==> config.mk <==
export PLATFORM = ihp-sg13g2
export DESIGN_NAME = pong_game_ctrl_flat
export DESIGN_NICKNAME = d
export VERILOG_FILES = /design/src/rtl/pong_game_ctrl_pkg.sv /design/src/rtl/pong_game_ctrl_if.sv /design/src/rtl/pong_game_ctrl_frame_timer.sv /design/src/rtl/pong_game_ctrl.sv /design/src/flat_wrapper.sv
export SDC_FILE = /design/constraint.sdc
export NUM_CORES = 1
export LEC_CHECK = 0
export BUFFER_PORTS_ARGS = -buffer_cell sg13g2_buf_2
export CORE_MARGIN = 20
export CORE_UTILIZATION = 40
export CTS_CLUSTER_DIAMETER = 150
export DETAILED_ROUTE_END_ITERATION = 8
export PLACE_DENSITY_LB_ADDON = 0.25
export SLEW_MARGIN = 20
export SYNTH_ARGS = -nofsm -noshare
export SYNTH_HDL_FRONTEND = slang
export SYNTH_SLANG_ARGS = --single-unit
==> constraint.sdc <==
create_clock -name clk -period 1.7 [get_ports clk]
set_clock_uncertainty 0.1 [all_clocks]
set_input_delay 0.255 -clock clk [delete_from_list [all_inputs] [get_ports clk]]
set_output_delay 0.255 -clock clk [all_outputs]
set_load 0.03 [all_outputs]
==> src/rtl/pong_game_ctrl_pkg.sv <==
// Shared definitions for the Pong match controller: FSM state encodings,
// default match length and the serve-direction encoding (also used by the
// ball module to pick the sign of the serve velocity).
package pong_game_ctrl_pkg;

    localparam int unsigned STATE_W       = 3;
    localparam int unsigned DEF_WIN_SCORE = 7;

    typedef enum logic [STATE_W-1:0] {
        ST_IDLE  = 3'd0,
        ST_SERVE = 3'd1,
        ST_PLAY  = 3'd2,
        ST_POINT = 3'd3,
        ST_OVER  = 3'd4
    } state_e;

    localparam logic SERVE_LEFT  = 1'b0;
    localparam logic SERVE_RIGHT = 1'b1;

    // Width of a counter that must reach the larger of two terminal counts.
    function automatic int unsigned cnt_width(input int unsigned a, input int unsigned b);
        int unsigned m;
        m = (a > b) ? a : b;
        return $clog2(m + 1);
    endfunction

endpackage

==> src/rtl/pong_game_ctrl_if.sv <==
// Controller <-> game-world signal bundle.
//   master : the match controller (consumes ticks/buttons/misses, drives
//            ball gating, scores and status)
//   slave  : the surrounding datapath (tick generator, collision logic,
//            ball and score display)
interface pong_game_ctrl_if #(
    parameter int unsigned SCORE_W = 4
);
    import pong_game_ctrl_pkg::*;

    logic               refr_tick;
    logic               start_btn;
    logic               miss_l;
    logic               miss_r;
    logic               ball_run;
    logic               ball_hold;
    logic               serve_dir;
    logic [SCORE_W-1:0] score_l;
    logic [SCORE_W-1:0] score_r;
    logic               game_over;
    logic               winner;
    logic [STATE_W-1:0] state;

    modport master (
        input  refr_tick, start_btn, miss_l, miss_r,
        output ball_run, ball_hold, serve_dir, score_l, score_r,
               game_over, winner, state
    );

    modport slave (
        output refr_tick, start_btn, miss_l, miss_r,
        input  ball_run, ball_hold, serve_dir, score_l, score_r,
               game_over, winner, state
    );

endinterface

==> src/rtl/pong_game_ctrl_frame_timer.sv <==
// Frame-tick counter with synchronous clear and terminal-count detect.
//   clk, rstn : clock, async active-low reset
//   clr       : clear counter (takes priority over counting)
//   en        : count enable (one frame tick)
//   term      : terminal count (>= 1)
//   done_c    : combinational pulse on the tick that reaches term
module pong_game_ctrl_frame_timer #(
    parameter int unsigned CNT_W = 7
) (
    input  logic             clk,
    input  logic             rstn,
    input  logic             clr,
    input  logic             en,
    input  logic [CNT_W-1:0] term,
    output logic             done_c
);

    logic [CNT_W-1:0] cnt;

    // Tick counter.
    always_ff @(posedge clk or negedge rstn) begin
        if (!rstn) begin
            cnt <= '0;
        end else if (clr) begin
            cnt <= '0;
        end else if (en) begin
            cnt <= cnt + CNT_W'(1);
        end
    end

    // The tick that would bring the count to term is the term-th tick.
    assign done_c = en & (cnt == (term - CNT_W'(1)));

endmodule

==> src/rtl/pong_game_ctrl.sv <==
// Pong match-sequencing controller: gates the ball frame tick, holds the
// ball for serves, counts points from miss pulses and declares a winner.
//   clk, rstn : clock, async active-low reset
//   bus       : pong_game_ctrl_if.master (ticks, start, misses in;
//               ball_run/ball_hold/serve_dir/scores/game_over/winner/state out)
// ball_run is the only combinational output; all others are registered.
module pong_game_ctrl
    import pong_game_ctrl_pkg::*;
#(
    parameter int unsigned WIN_SCORE   = DEF_WIN_SCORE,
    parameter int unsigned SERVE_TICKS = 60,
    parameter int unsigned POINT_TICKS = 90,
    parameter int unsigned SCORE_W     = 4
) (
    input  logic             clk,
    input  logic             rstn,
    pong_game_ctrl_if.master bus
);

    localparam int unsigned CNT_W = cnt_width(SERVE_TICKS, POINT_TICKS);
    localparam logic [CNT_W-1:0]   SERVE_TERM = CNT_W'(SERVE_TICKS);
    localparam logic [CNT_W-1:0]   POINT_TERM = CNT_W'(POINT_TICKS);
    localparam logic [SCORE_W-1:0] WIN        = SCORE_W'(WIN_SCORE);

    state_e             state_q,     state_d;
    logic [SCORE_W-1:0] score_l_q,   score_l_d;
    logic [SCORE_W-1:0] score_r_q,   score_r_d;
    logic               serve_dir_q, serve_dir_d;
    logic               game_over_q, game_over_d;
    logic               winner_q,    winner_d;
    logic               ball_hold_q, ball_hold_d;
    logic               start_q;

    logic               start_edge_c;
    logic               timer_en_c;
    logic               timer_clr_c;
    logic               timer_done_c;
    logic [CNT_W-1:0]   timer_term_c;

    assign start_edge_c = bus.start_btn & ~start_q;
    assign timer_en_c   = bus.refr_tick & ((state_q == ST_SERVE) | (state_q == ST_POINT));
    assign timer_term_c = (state_q == ST_POINT) ? POINT_TERM : SERVE_TERM;
    // Every state entry restarts the frame count.
    assign timer_clr_c  = (state_d != state_q);

    pong_game_ctrl_frame_timer #(
        .CNT_W (CNT_W)
    ) u_timer (
        .clk    (clk),
        .rstn   (rstn),
        .clr    (timer_clr_c),
        .en     (timer_en_c),
        .term   (timer_term_c),
        .done_c (timer_done_c)
    );

    // State and registered-output storage.
    always_ff @(posedge clk or negedge rstn) begin
        if (!rstn) begin
            state_q     <= ST_IDLE;
            score_l_q   <= '0;
            score_r_q   <= '0;
            serve_dir_q <= SERVE_RIGHT;
            game_over_q <= 1'b0;
            winner_q    <= 1'b0;
            ball_hold_q <= 1'b1;
            start_q     <= 1'b0;
        end else begin
            state_q     <= state_d;
            score_l_q   <= score_l_d;
            score_r_q   <= score_r_d;
            serve_dir_q <= serve_dir_d;
            game_over_q <= game_over_d;
            winner_q    <= winner_d;
            ball_hold_q <= ball_hold_d;
            start_q     <= bus.start_btn;
        end
    end

    // Next-state and next-output logic.
    always_comb begin
        state_d     = state_q;
        score_l_d   = score_l_q;
        score_r_d   = score_r_q;
        serve_dir_d = serve_dir_q;
        game_over_d = game_over_q;
        winner_d    = winner_q;

        unique case (state_q)
            ST_IDLE, ST_OVER: begin
                if (start_edge_c) begin
                    state_d     = ST_SERVE;
                    score_l_d   = '0;
                    score_r_d   = '0;
                    serve_dir_d = SERVE_RIGHT;
                    game_over_d = 1'b0;
                end
            end
            ST_SERVE: begin
                if (timer_done_c) begin
                    state_d = ST_PLAY;
                end
            end
            ST_PLAY: begin
                if (bus.miss_l && bus.miss_r) begin
                    // Simultaneous misses: replay the serve, no point.
                    state_d = ST_SERVE;
                end else if (bus.miss_l) begin
                    state_d     = ST_POINT;
                    score_r_d   = score_r_q + SCORE_W'(1);
                    serve_dir_d = SERVE_LEFT;
                end else if (bus.miss_r) begin
                    state_d     = ST_POINT;
                    score_l_d   = score_l_q + SCORE_W'(1);
                    serve_dir_d = SERVE_RIGHT;
                end
            end
            ST_POINT: begin
                if (timer_done_c) begin
                    if ((score_l_q == WIN) || (score_r_q == WIN)) begin
                        state_d     = ST_OVER;
                        game_over_d = 1'b1;
                        winner_d    = (score_r_q == WIN);
                    end else begin
                        state_d = ST_SERVE;
                    end
                end
            end
            default: begin
                state_d = ST_IDLE;
            end
        endcase

        ball_hold_d = (state_d != ST_PLAY) && (state_d != ST_POINT);
    end

    assign bus.ball_run  = bus.refr_tick & (state_q == ST_PLAY);
    assign bus.ball_hold = ball_hold_q;
    assign bus.serve_dir = serve_dir_q;
    assign bus.score_l   = score_l_q;
    assign bus.score_r   = score_r_q;
    assign bus.game_over = game_over_q;
    assign bus.winner    = winner_q;
    assign bus.state     = state_q;

endmodule

==> src/flat_wrapper.sv <==
// flat-port wrapper written by rule: the top's interface ports become plain ports
module pong_game_ctrl_flat import pong_game_ctrl_pkg::*;
#(
    parameter int unsigned WIN_SCORE   = DEF_WIN_SCORE,
    parameter int unsigned SERVE_TICKS = 60,
    parameter int unsigned POINT_TICKS = 90,
    parameter int unsigned SCORE_W     = 4
)
  (clk, rstn, bus_refr_tick, bus_start_btn, bus_miss_l, bus_miss_r, bus_ball_run, bus_ball_hold, bus_serve_dir, bus_score_l, bus_score_r, bus_game_over, bus_winner, bus_state);
  pong_game_ctrl_if #(.SCORE_W(SCORE_W)) bus_i ();
  input  logic clk;
  input  logic rstn;
  input wire logic [$bits(bus_i.refr_tick)-1:0] bus_refr_tick;
  input wire logic [$bits(bus_i.start_btn)-1:0] bus_start_btn;
  input wire logic [$bits(bus_i.miss_l)-1:0] bus_miss_l;
  input wire logic [$bits(bus_i.miss_r)-1:0] bus_miss_r;
  output wire logic [$bits(bus_i.ball_run)-1:0] bus_ball_run;
  output wire logic [$bits(bus_i.ball_hold)-1:0] bus_ball_hold;
  output wire logic [$bits(bus_i.serve_dir)-1:0] bus_serve_dir;
  output wire logic [$bits(bus_i.score_l)-1:0] bus_score_l;
  output wire logic [$bits(bus_i.score_r)-1:0] bus_score_r;
  output wire logic [$bits(bus_i.game_over)-1:0] bus_game_over;
  output wire logic [$bits(bus_i.winner)-1:0] bus_winner;
  output wire logic [$bits(bus_i.state)-1:0] bus_state;
  assign bus_i.refr_tick = bus_refr_tick;
  assign bus_i.start_btn = bus_start_btn;
  assign bus_i.miss_l = bus_miss_l;
  assign bus_i.miss_r = bus_miss_r;
  assign bus_ball_run = bus_i.ball_run;
  assign bus_ball_hold = bus_i.ball_hold;
  assign bus_serve_dir = bus_i.serve_dir;
  assign bus_score_l = bus_i.score_l;
  assign bus_score_r = bus_i.score_r;
  assign bus_game_over = bus_i.game_over;
  assign bus_winner = bus_i.winner;
  assign bus_state = bus_i.state;
  pong_game_ctrl #(.WIN_SCORE(WIN_SCORE), .SERVE_TICKS(SERVE_TICKS), .POINT_TICKS(POINT_TICKS), .SCORE_W(SCORE_W)) u_core (.clk(clk), .rstn(rstn), .bus(bus_i));
endmodule
==> metrics.cfg, run 1 <==
[synth]
synth_area_per_cell_um2=15.3
synth_nets=165
synth-warning-count=1
synth_xor_area_frac=0.0418
synth_compound_area_frac=0.124
synth_seq_area_share=0.463
synth_ff_type=sg13g2_dfrbpq_1
dominant_combinational_cell_family_by_area_after_synthesis=simple AND/OR/NAND/NOR gates
synth.distinct_cells=29
yosys_register_bits=23
synth.area.mux_share=0.00746
mappedNetlistArea_um2=2430
synth-simple-area-share=0.309
gate_count_of_the_mapped_netlist=159

[clocking]
clkTransAtPathRegs_ps=40
ctsResizeCount=0
tritoncts_num_sinks=23
postCtsSetupBuffers=0
clk-insertion-delay-late_ps=190
htree_num_levels=2
cts_buffers=5
cts_hold_buf=0
cts-root-to-sink-buffers=2
clock_tree_from_tritoncts=built
cts_root_buffer=sg13g2_buf_4

[final_layout]
nNetsFinal=196
n_fill_cell=352
final_layout_size_suffix_gt1_frac=0.143
num_antenna_cells=0
area_growth_syn_to_layout_pct=11.0
seq_area_um2=1130
layoutNonFillerInstCount=189
multi_input_comb_area_um2=1170

[detailed_routing]
route.vias.total=1199
wl_per_instance_um=23.8
topRoutingLayerUsed=Metal5
detail_route.drc_violations=0
first_pass_iters=4
route.final.wire_length_mm=4.51
detail_route.vias_per_cell=6.34
first_iter_violations=46
wire_length_on_metal3_mm=2.09
detail_route.wirelength.metal2_mm=2.34
detailroute.wirelength.metal4_um=56
antenna_left=0

[sta]
fin_ws_ps=264
hold_viol_final=0
setup-tns-final_ps=0
final_min_period_over_clock_period=0.845
finalWorstPathRequiredPeriod_ps=1440
final-setup-viol-count=0
rsz0062_at_grt=false
drv_slew=0
max_fanout_violation_count=0
timing.fmax_ghz=0.696
holdWs_ps=59.3
timing.max_slew.rel_slack=0.866
tightestPinTransition_ps=336

[global_route]
grt_start_max_net_pins=9
number_of_global_route_vias_before_repair=1227
grt_antenna_before_repair=0
global_route_wire_length_before_repair_mm=7.44
globalRouteTotalUtil=0.0473
gr-total-overflow=0

[critical_path]
count_of_buffering_cells_on_the_critical_path_with_inverters_included=3
critical_path_peak_fanout=8
worst_setup_path_start_kind=register
crit_type=reg2out
max_stage_delay_ps=200
worstPathCellList=buf_1 > inv_1 > nor2_1 > and2_1 > buf_2
required_ps=1340
crit_path_end_kind=output pin
cpLargestDelayFamily=buffers and inverters
worst-endpoint-arrival_ps=1080
critical_path.slowest_cell=sg13g2_dfrbpq_1

[placed_design]
place.detailed.instances=183
placement.setup.worst_slack_ps=367
dp.final_hpwl_mm=3.62
gp_routability_congestion=0.495
portBuffers=21

[die]
die_ht_um=118
placementRows=19
fp.dieArea_um2=13900
ios=22
core_area_um2=5580
die_w_um=118
effective_utilization_at_floorplan=0.436
tap_cells=0

[job]
max_cap_violations=0

[power]
power_switching_mw=0.260
post-layout-total-power_mw=1.27
internal-power_mw=1.01
pwr-share-clk=0.176
powerDensity_nw_per_um2=472
power_leakage_nw=190
comb_power_share=0.139
netSwitchingFraction=0.204
sequential_share_of_power=0.685
vdd_ir_drop_max_uv=2700

[hold_path]
hp-class=in2reg

[status]
outcome=completed

==> worst register-to-register path, delay by kind of cell, from the launching register on <==
family,cells,stage delay (ps)
and+or+nand+nor,3,650
DFF,1,200
buffers and inverters,1,170
AOI/OAI and AO/OA,1,110
==> cell usage in the layout, fill, tap and decap left out, drive strengths merged, types with 2 or more instances in the layout <==
cell	Yosys	routed
xnor2	6	6
nor4	3	3
or3	2	2
a21oi	11	11
buf	6	35
nand4	3	3
o21ai	15	15
nor2b	3	3
a22oi	3	3
nand3	13	13
nand2b	2	2
and2	6	6
or2	4	4
nor3	13	13
or4	3	3
dfrbpq	23	23
nand3b	7	7
inv	12	13
nand2	8	8
nor2	10	10
==> cell usage after synthesis, types with 3 or more instances <==
library cell	number	area, um^2
sg13g2_inv_1	12	65.3
sg13g2_nand2_1	8	58.1
sg13g2_nor2b_1	3	27.2
sg13g2_nor3_1	13	118
sg13g2_nor4_1	3	32.7
sg13g2_and2_1	6	54.4
sg13g2_dfrbpq_1	23	1130
sg13g2_nand4_1	3	32.7
sg13g2_buf_2	4	36.3
sg13g2_xnor2_1	6	87.1
sg13g2_o21ai_1	15	136
sg13g2_nor2_1	10	72.6
sg13g2_a21oi_1	10	90.7
sg13g2_or4_1	3	43.5
sg13g2_nand3_1	13	118
sg13g2_nand3b_1	7	88.9
sg13g2_or2_1	4	36.3
sg13g2_a22oi_1	3	32.5
==> metal layers <==
metal / GRT usage / vias up
Metal4: 0 / 3
Metal3: 0.0783 / 11
Metal1: - / 637
Metal2: 0.115 / 548
Metal5: 0 / -
==> worst paths after layout <==
kind,slack (ps),depth (start not counted),endpoint,startpoint
setup / recovery,260,5,bus_ball_run,u_core.bus.state[1]$_DFF_PN0_
hold / removal,60,1,u_core.start_q$_DFF_PN0_,bus_start_btn
setup reg to reg,340,5,u_core.bus.game_over$_DFFE_PN0P_,u_core.bus.state[1]$_DFF_PN0_
hold reg to reg,220,2,u_core.bus.game_over$_DFFE_PN0P_,u_core.bus.game_over$_DFFE_PN0P_
max in group asynchronous,1060,2,u_core.bus.score_r[1]$_DFFE_PN0P_,rstn
min in group asynchronous,140,1,u_core.bus.serve_dir$_DFFE_PN1P_,rstn
==> stage by stage <==
step,area (um^2),utilization
final,2700,0.483
after global routing,2700,0.483
after CTS,2700,0.483
after detailed placement,2620,0.469
after global placement,2620,0.469
after floorplan,2430,-
==> power groups by stage <==
stage | registers, mW | clock network [mW] | logic, mW
global route | 0.881 | 0.254 | 0.202
CTS | 0.871 | 0.234 | 0.179
detailed placement | 0.880 | 0 | 0.177
floorplan | 0.874 | 0 | 0.128
finish | 0.872 | 0.224 | 0.177
global placement | 0.877 | 0 | 0.170
==> flip-flops by register name, indices dropped and copies added, names as in the netlist <==
signal and cells:
u_core.u_timer.cnt 7, u_core.bus.score_l 4, u_core.bus.score_r 4, u_core.bus.state 3, u_core.bus.ball_hold 1, u_core.bus.game_over 1
u_core.bus.serve_dir 1, u_core.bus.winner 1, u_core.start_q 1
==> layout make-up <==
class	count	share of cell area
Multi-Input combinational cell	118	0.435
Timing Repair Buffer	30	0.0948
Clock buffer	5	0.0269
Inverter	12	0.0242
Sequential cell	23	0.417
Clock inverter	1	0.00202
==> cell families (layout without fill, tap and decap cells) <==
logic type	after synthesis	count (layout)
XOR/XNOR	7	7
AND/OR/NAND/NOR	79	79
multiplexers	1	1
AO/OA/AOI/OAI	31	31
flip-flops	23	23
buffers and inverters	18	48
Power figures use the tool's default switching activity.
==> inputs of run 2 (changes only) <==
==> constraint.sdc (replaced) <==
create_clock -name clk -period 1.2 [get_ports clk]
set_clock_uncertainty 0.1 [all_clocks]
set_input_delay 0.18 -clock clk [delete_from_list [all_inputs] [get_ports clk]]
set_output_delay 0.18 -clock clk [all_outputs]
set_load 0.03 [all_outputs]
==> metrics.cfg, run 2 (synthesized netlist as in run 1, its figures left out) <==
[status]
outcome=completed

[critical_path]
crit_type=reg2out
worst-endpoint-arrival_ps=880
critical_path.slowest_cell=sg13g2_dfrbpq_2
max_stage_delay_ps=200
worst_setup_path_start_kind=register
critical_path_peak_fanout=4
required_ps=920
critical-path-top-cell-by-count=sg13g2_buf_8
worstPathCellList=buf_8 > or2_1 > nor2_2 > and2_1 > buf_8
crit_path_end_kind=output pin

[placed_design]
place.detailed.instances=189
dp.final_hpwl_mm=3.61
placedInstanceArea_um2=2670
portBuffers=21
gp_routability_congestion=0.492
placement.setup.worst_slack_ps=72.0

[final_layout]
layoutNonFillerInstCount=200
num_antenna_cells=0
registers.top_by_ff_count=u_core.u_timer.cnt
nNetsFinal=207
most_frequent_standard_cell_in_the_layout_excluding_fill_and_tap_cells=sg13g2_buf_2
largest_register_ff_count=7
final_layout_size_suffix_gt1_frac=0.185
mostFrequentLayoutCells=sg13g2_buf_2 (22), sg13g2_dfrbpq_1 (20), sg13g2_o21ai_1 (15), sg13g2_buf_1 (15)
final_core_utilization=0.514
final_design_area_no_fill_um2=2870
area_growth_syn_to_layout_pct=18.0
n_fill_cell=341

[detailed_routing]
route.final.wire_length_mm=4.67
first_iter_violations=44
antenna_left=0
wl_per_instance_um=23.4
first_pass_iters=4
detail_route.vias_per_cell=6.12
route.vias.total=1224
detail_route.drc_violations=0

[global_route]
global_route_wire_length_before_repair_mm=7.54
globalRouteTotalUtil=0.0485
grt_antenna_before_repair=0
number_of_global_route_vias_before_repair=1264
grt_start_max_net_pins=9
gr-total-overflow=0

[sta]
fin_ws_ps=37.2
rsz0062_at_grt=true
finalWorstPathRequiredPeriod_ps=1160
final_min_period_over_clock_period=0.969
tightestPinTransition_ps=241
timing.fmax_ghz=0.860
drv_slew=0
holdWs_ps=103
hold_viol_final=0
final-setup-viol-count=0
timing.max_slew.rel_slack=0.904
max_fanout_violation_count=0
setup-tns-final_ps=0

[clocking]
clkTransAtPathRegs_ps=40
cts_root_buffer=sg13g2_buf_4
clk-insertion-delay-late_ps=190
cts_buffers=5
tritoncts_num_sinks=23
htree_num_levels=2
clock_tree_from_tritoncts=built
cts-root-to-sink-buffers=2

[die]
die_ht_um=118
placementRows=19
die_w_um=118
effective_utilization_at_floorplan=0.436
core_area_um2=5580
tap_cells=0
fp.dieArea_um2=13900
ios=22

[hold_path]
hp-class=in2async

[power]
power_leakage_nw=182
post-layout-total-power_mw=1.82
powerDensity_nw_per_um2=634
vdd_ir_drop_max_uv=12000

[job]
max_cap_violations=0

==> run 2: changes by cell type in the layout (fill, tap and decap cells not counted), sizes merged <==
cell / previous run / this run
buf: 35 / 45
dlygate4sd3: 0 / 1
==> run 2: timing repair <==
action	4_1_cts	5_1_grt
hold buffers	1	0
cloned	0	0
gates resized for setup	6	5
setup buffers	1	4
setup endpoints to repair	1	12
endpoints found under the hold margin	1	0
pin swaps	1	4
==> run 2: final timing paths <==
| path | slack [ps] | endpoint | cells past startpoint | from |
|---|---|---|---|---|
| hold / removal | 100 | u_core.bus.game_over$_DFFE_PN0P_ | 1 | rstn |
| min in group clk | 160 | u_core.bus.score_r[0]$_DFFE_PN0P_ | 4 | bus_miss_l |
| max in group asynchronous | 610 | u_core.bus.score_r[3]$_DFFE_PN0P_ | 2 | rstn |
| setup reg to reg | 60 | u_core.bus.score_l[0]$_DFFE_PN0P_ | 6 | u_core.bus.state[2]$_DFF_PN0_ |
| hold reg to reg | 200 | u_core.bus.game_over$_DFFE_PN0P_ | 2 | u_core.bus.game_over$_DFFE_PN0P_ |
| setup / recovery | 40 | bus_ball_run | 5 | u_core.bus.state[2]$_DFF_PN0_ |
==> run 2: power breakdown <==
part / total (mW) / internal (mW) / switching [mW]
combinational: 0.261 / 0.120 / 0.141
sequential: 1.24 / 1.17 / 0.0778
clock: 0.314 / 0.156 / 0.158
total: 1.82 / 1.44 / 0.377
==> run 2: cell type report <==
type | instances | area (um^2) | share of cell area
Timing Repair Buffer | 41 | 396 | 0.138
Clock inverter | 1 | 5.44 | 0.00190
Sequential cell | 23 | 1130 | 0.394
Inverter | 12 | 65.3 | 0.0228
Multi-Input combinational cell | 118 | 1200 | 0.418
Clock buffer | 5 | 72.6 | 0.0253
==> run 2: worst max-delay path, delay by kind of cell, from the launching register on <==
kind	cells	cell delay, ps
simple gates	3	320
flops	1	200
buf+inv	2	170
==> run 2: routing by layer <==
metal | track usage | share of wire | wire length, um
Metal2 | 0.115 | 0.52 | 2420
Metal3 | 0.0829 | 0.47 | 2190
Metal4 | 0 | 0.015 | 68
Metal5 | 0 | 0 | 0
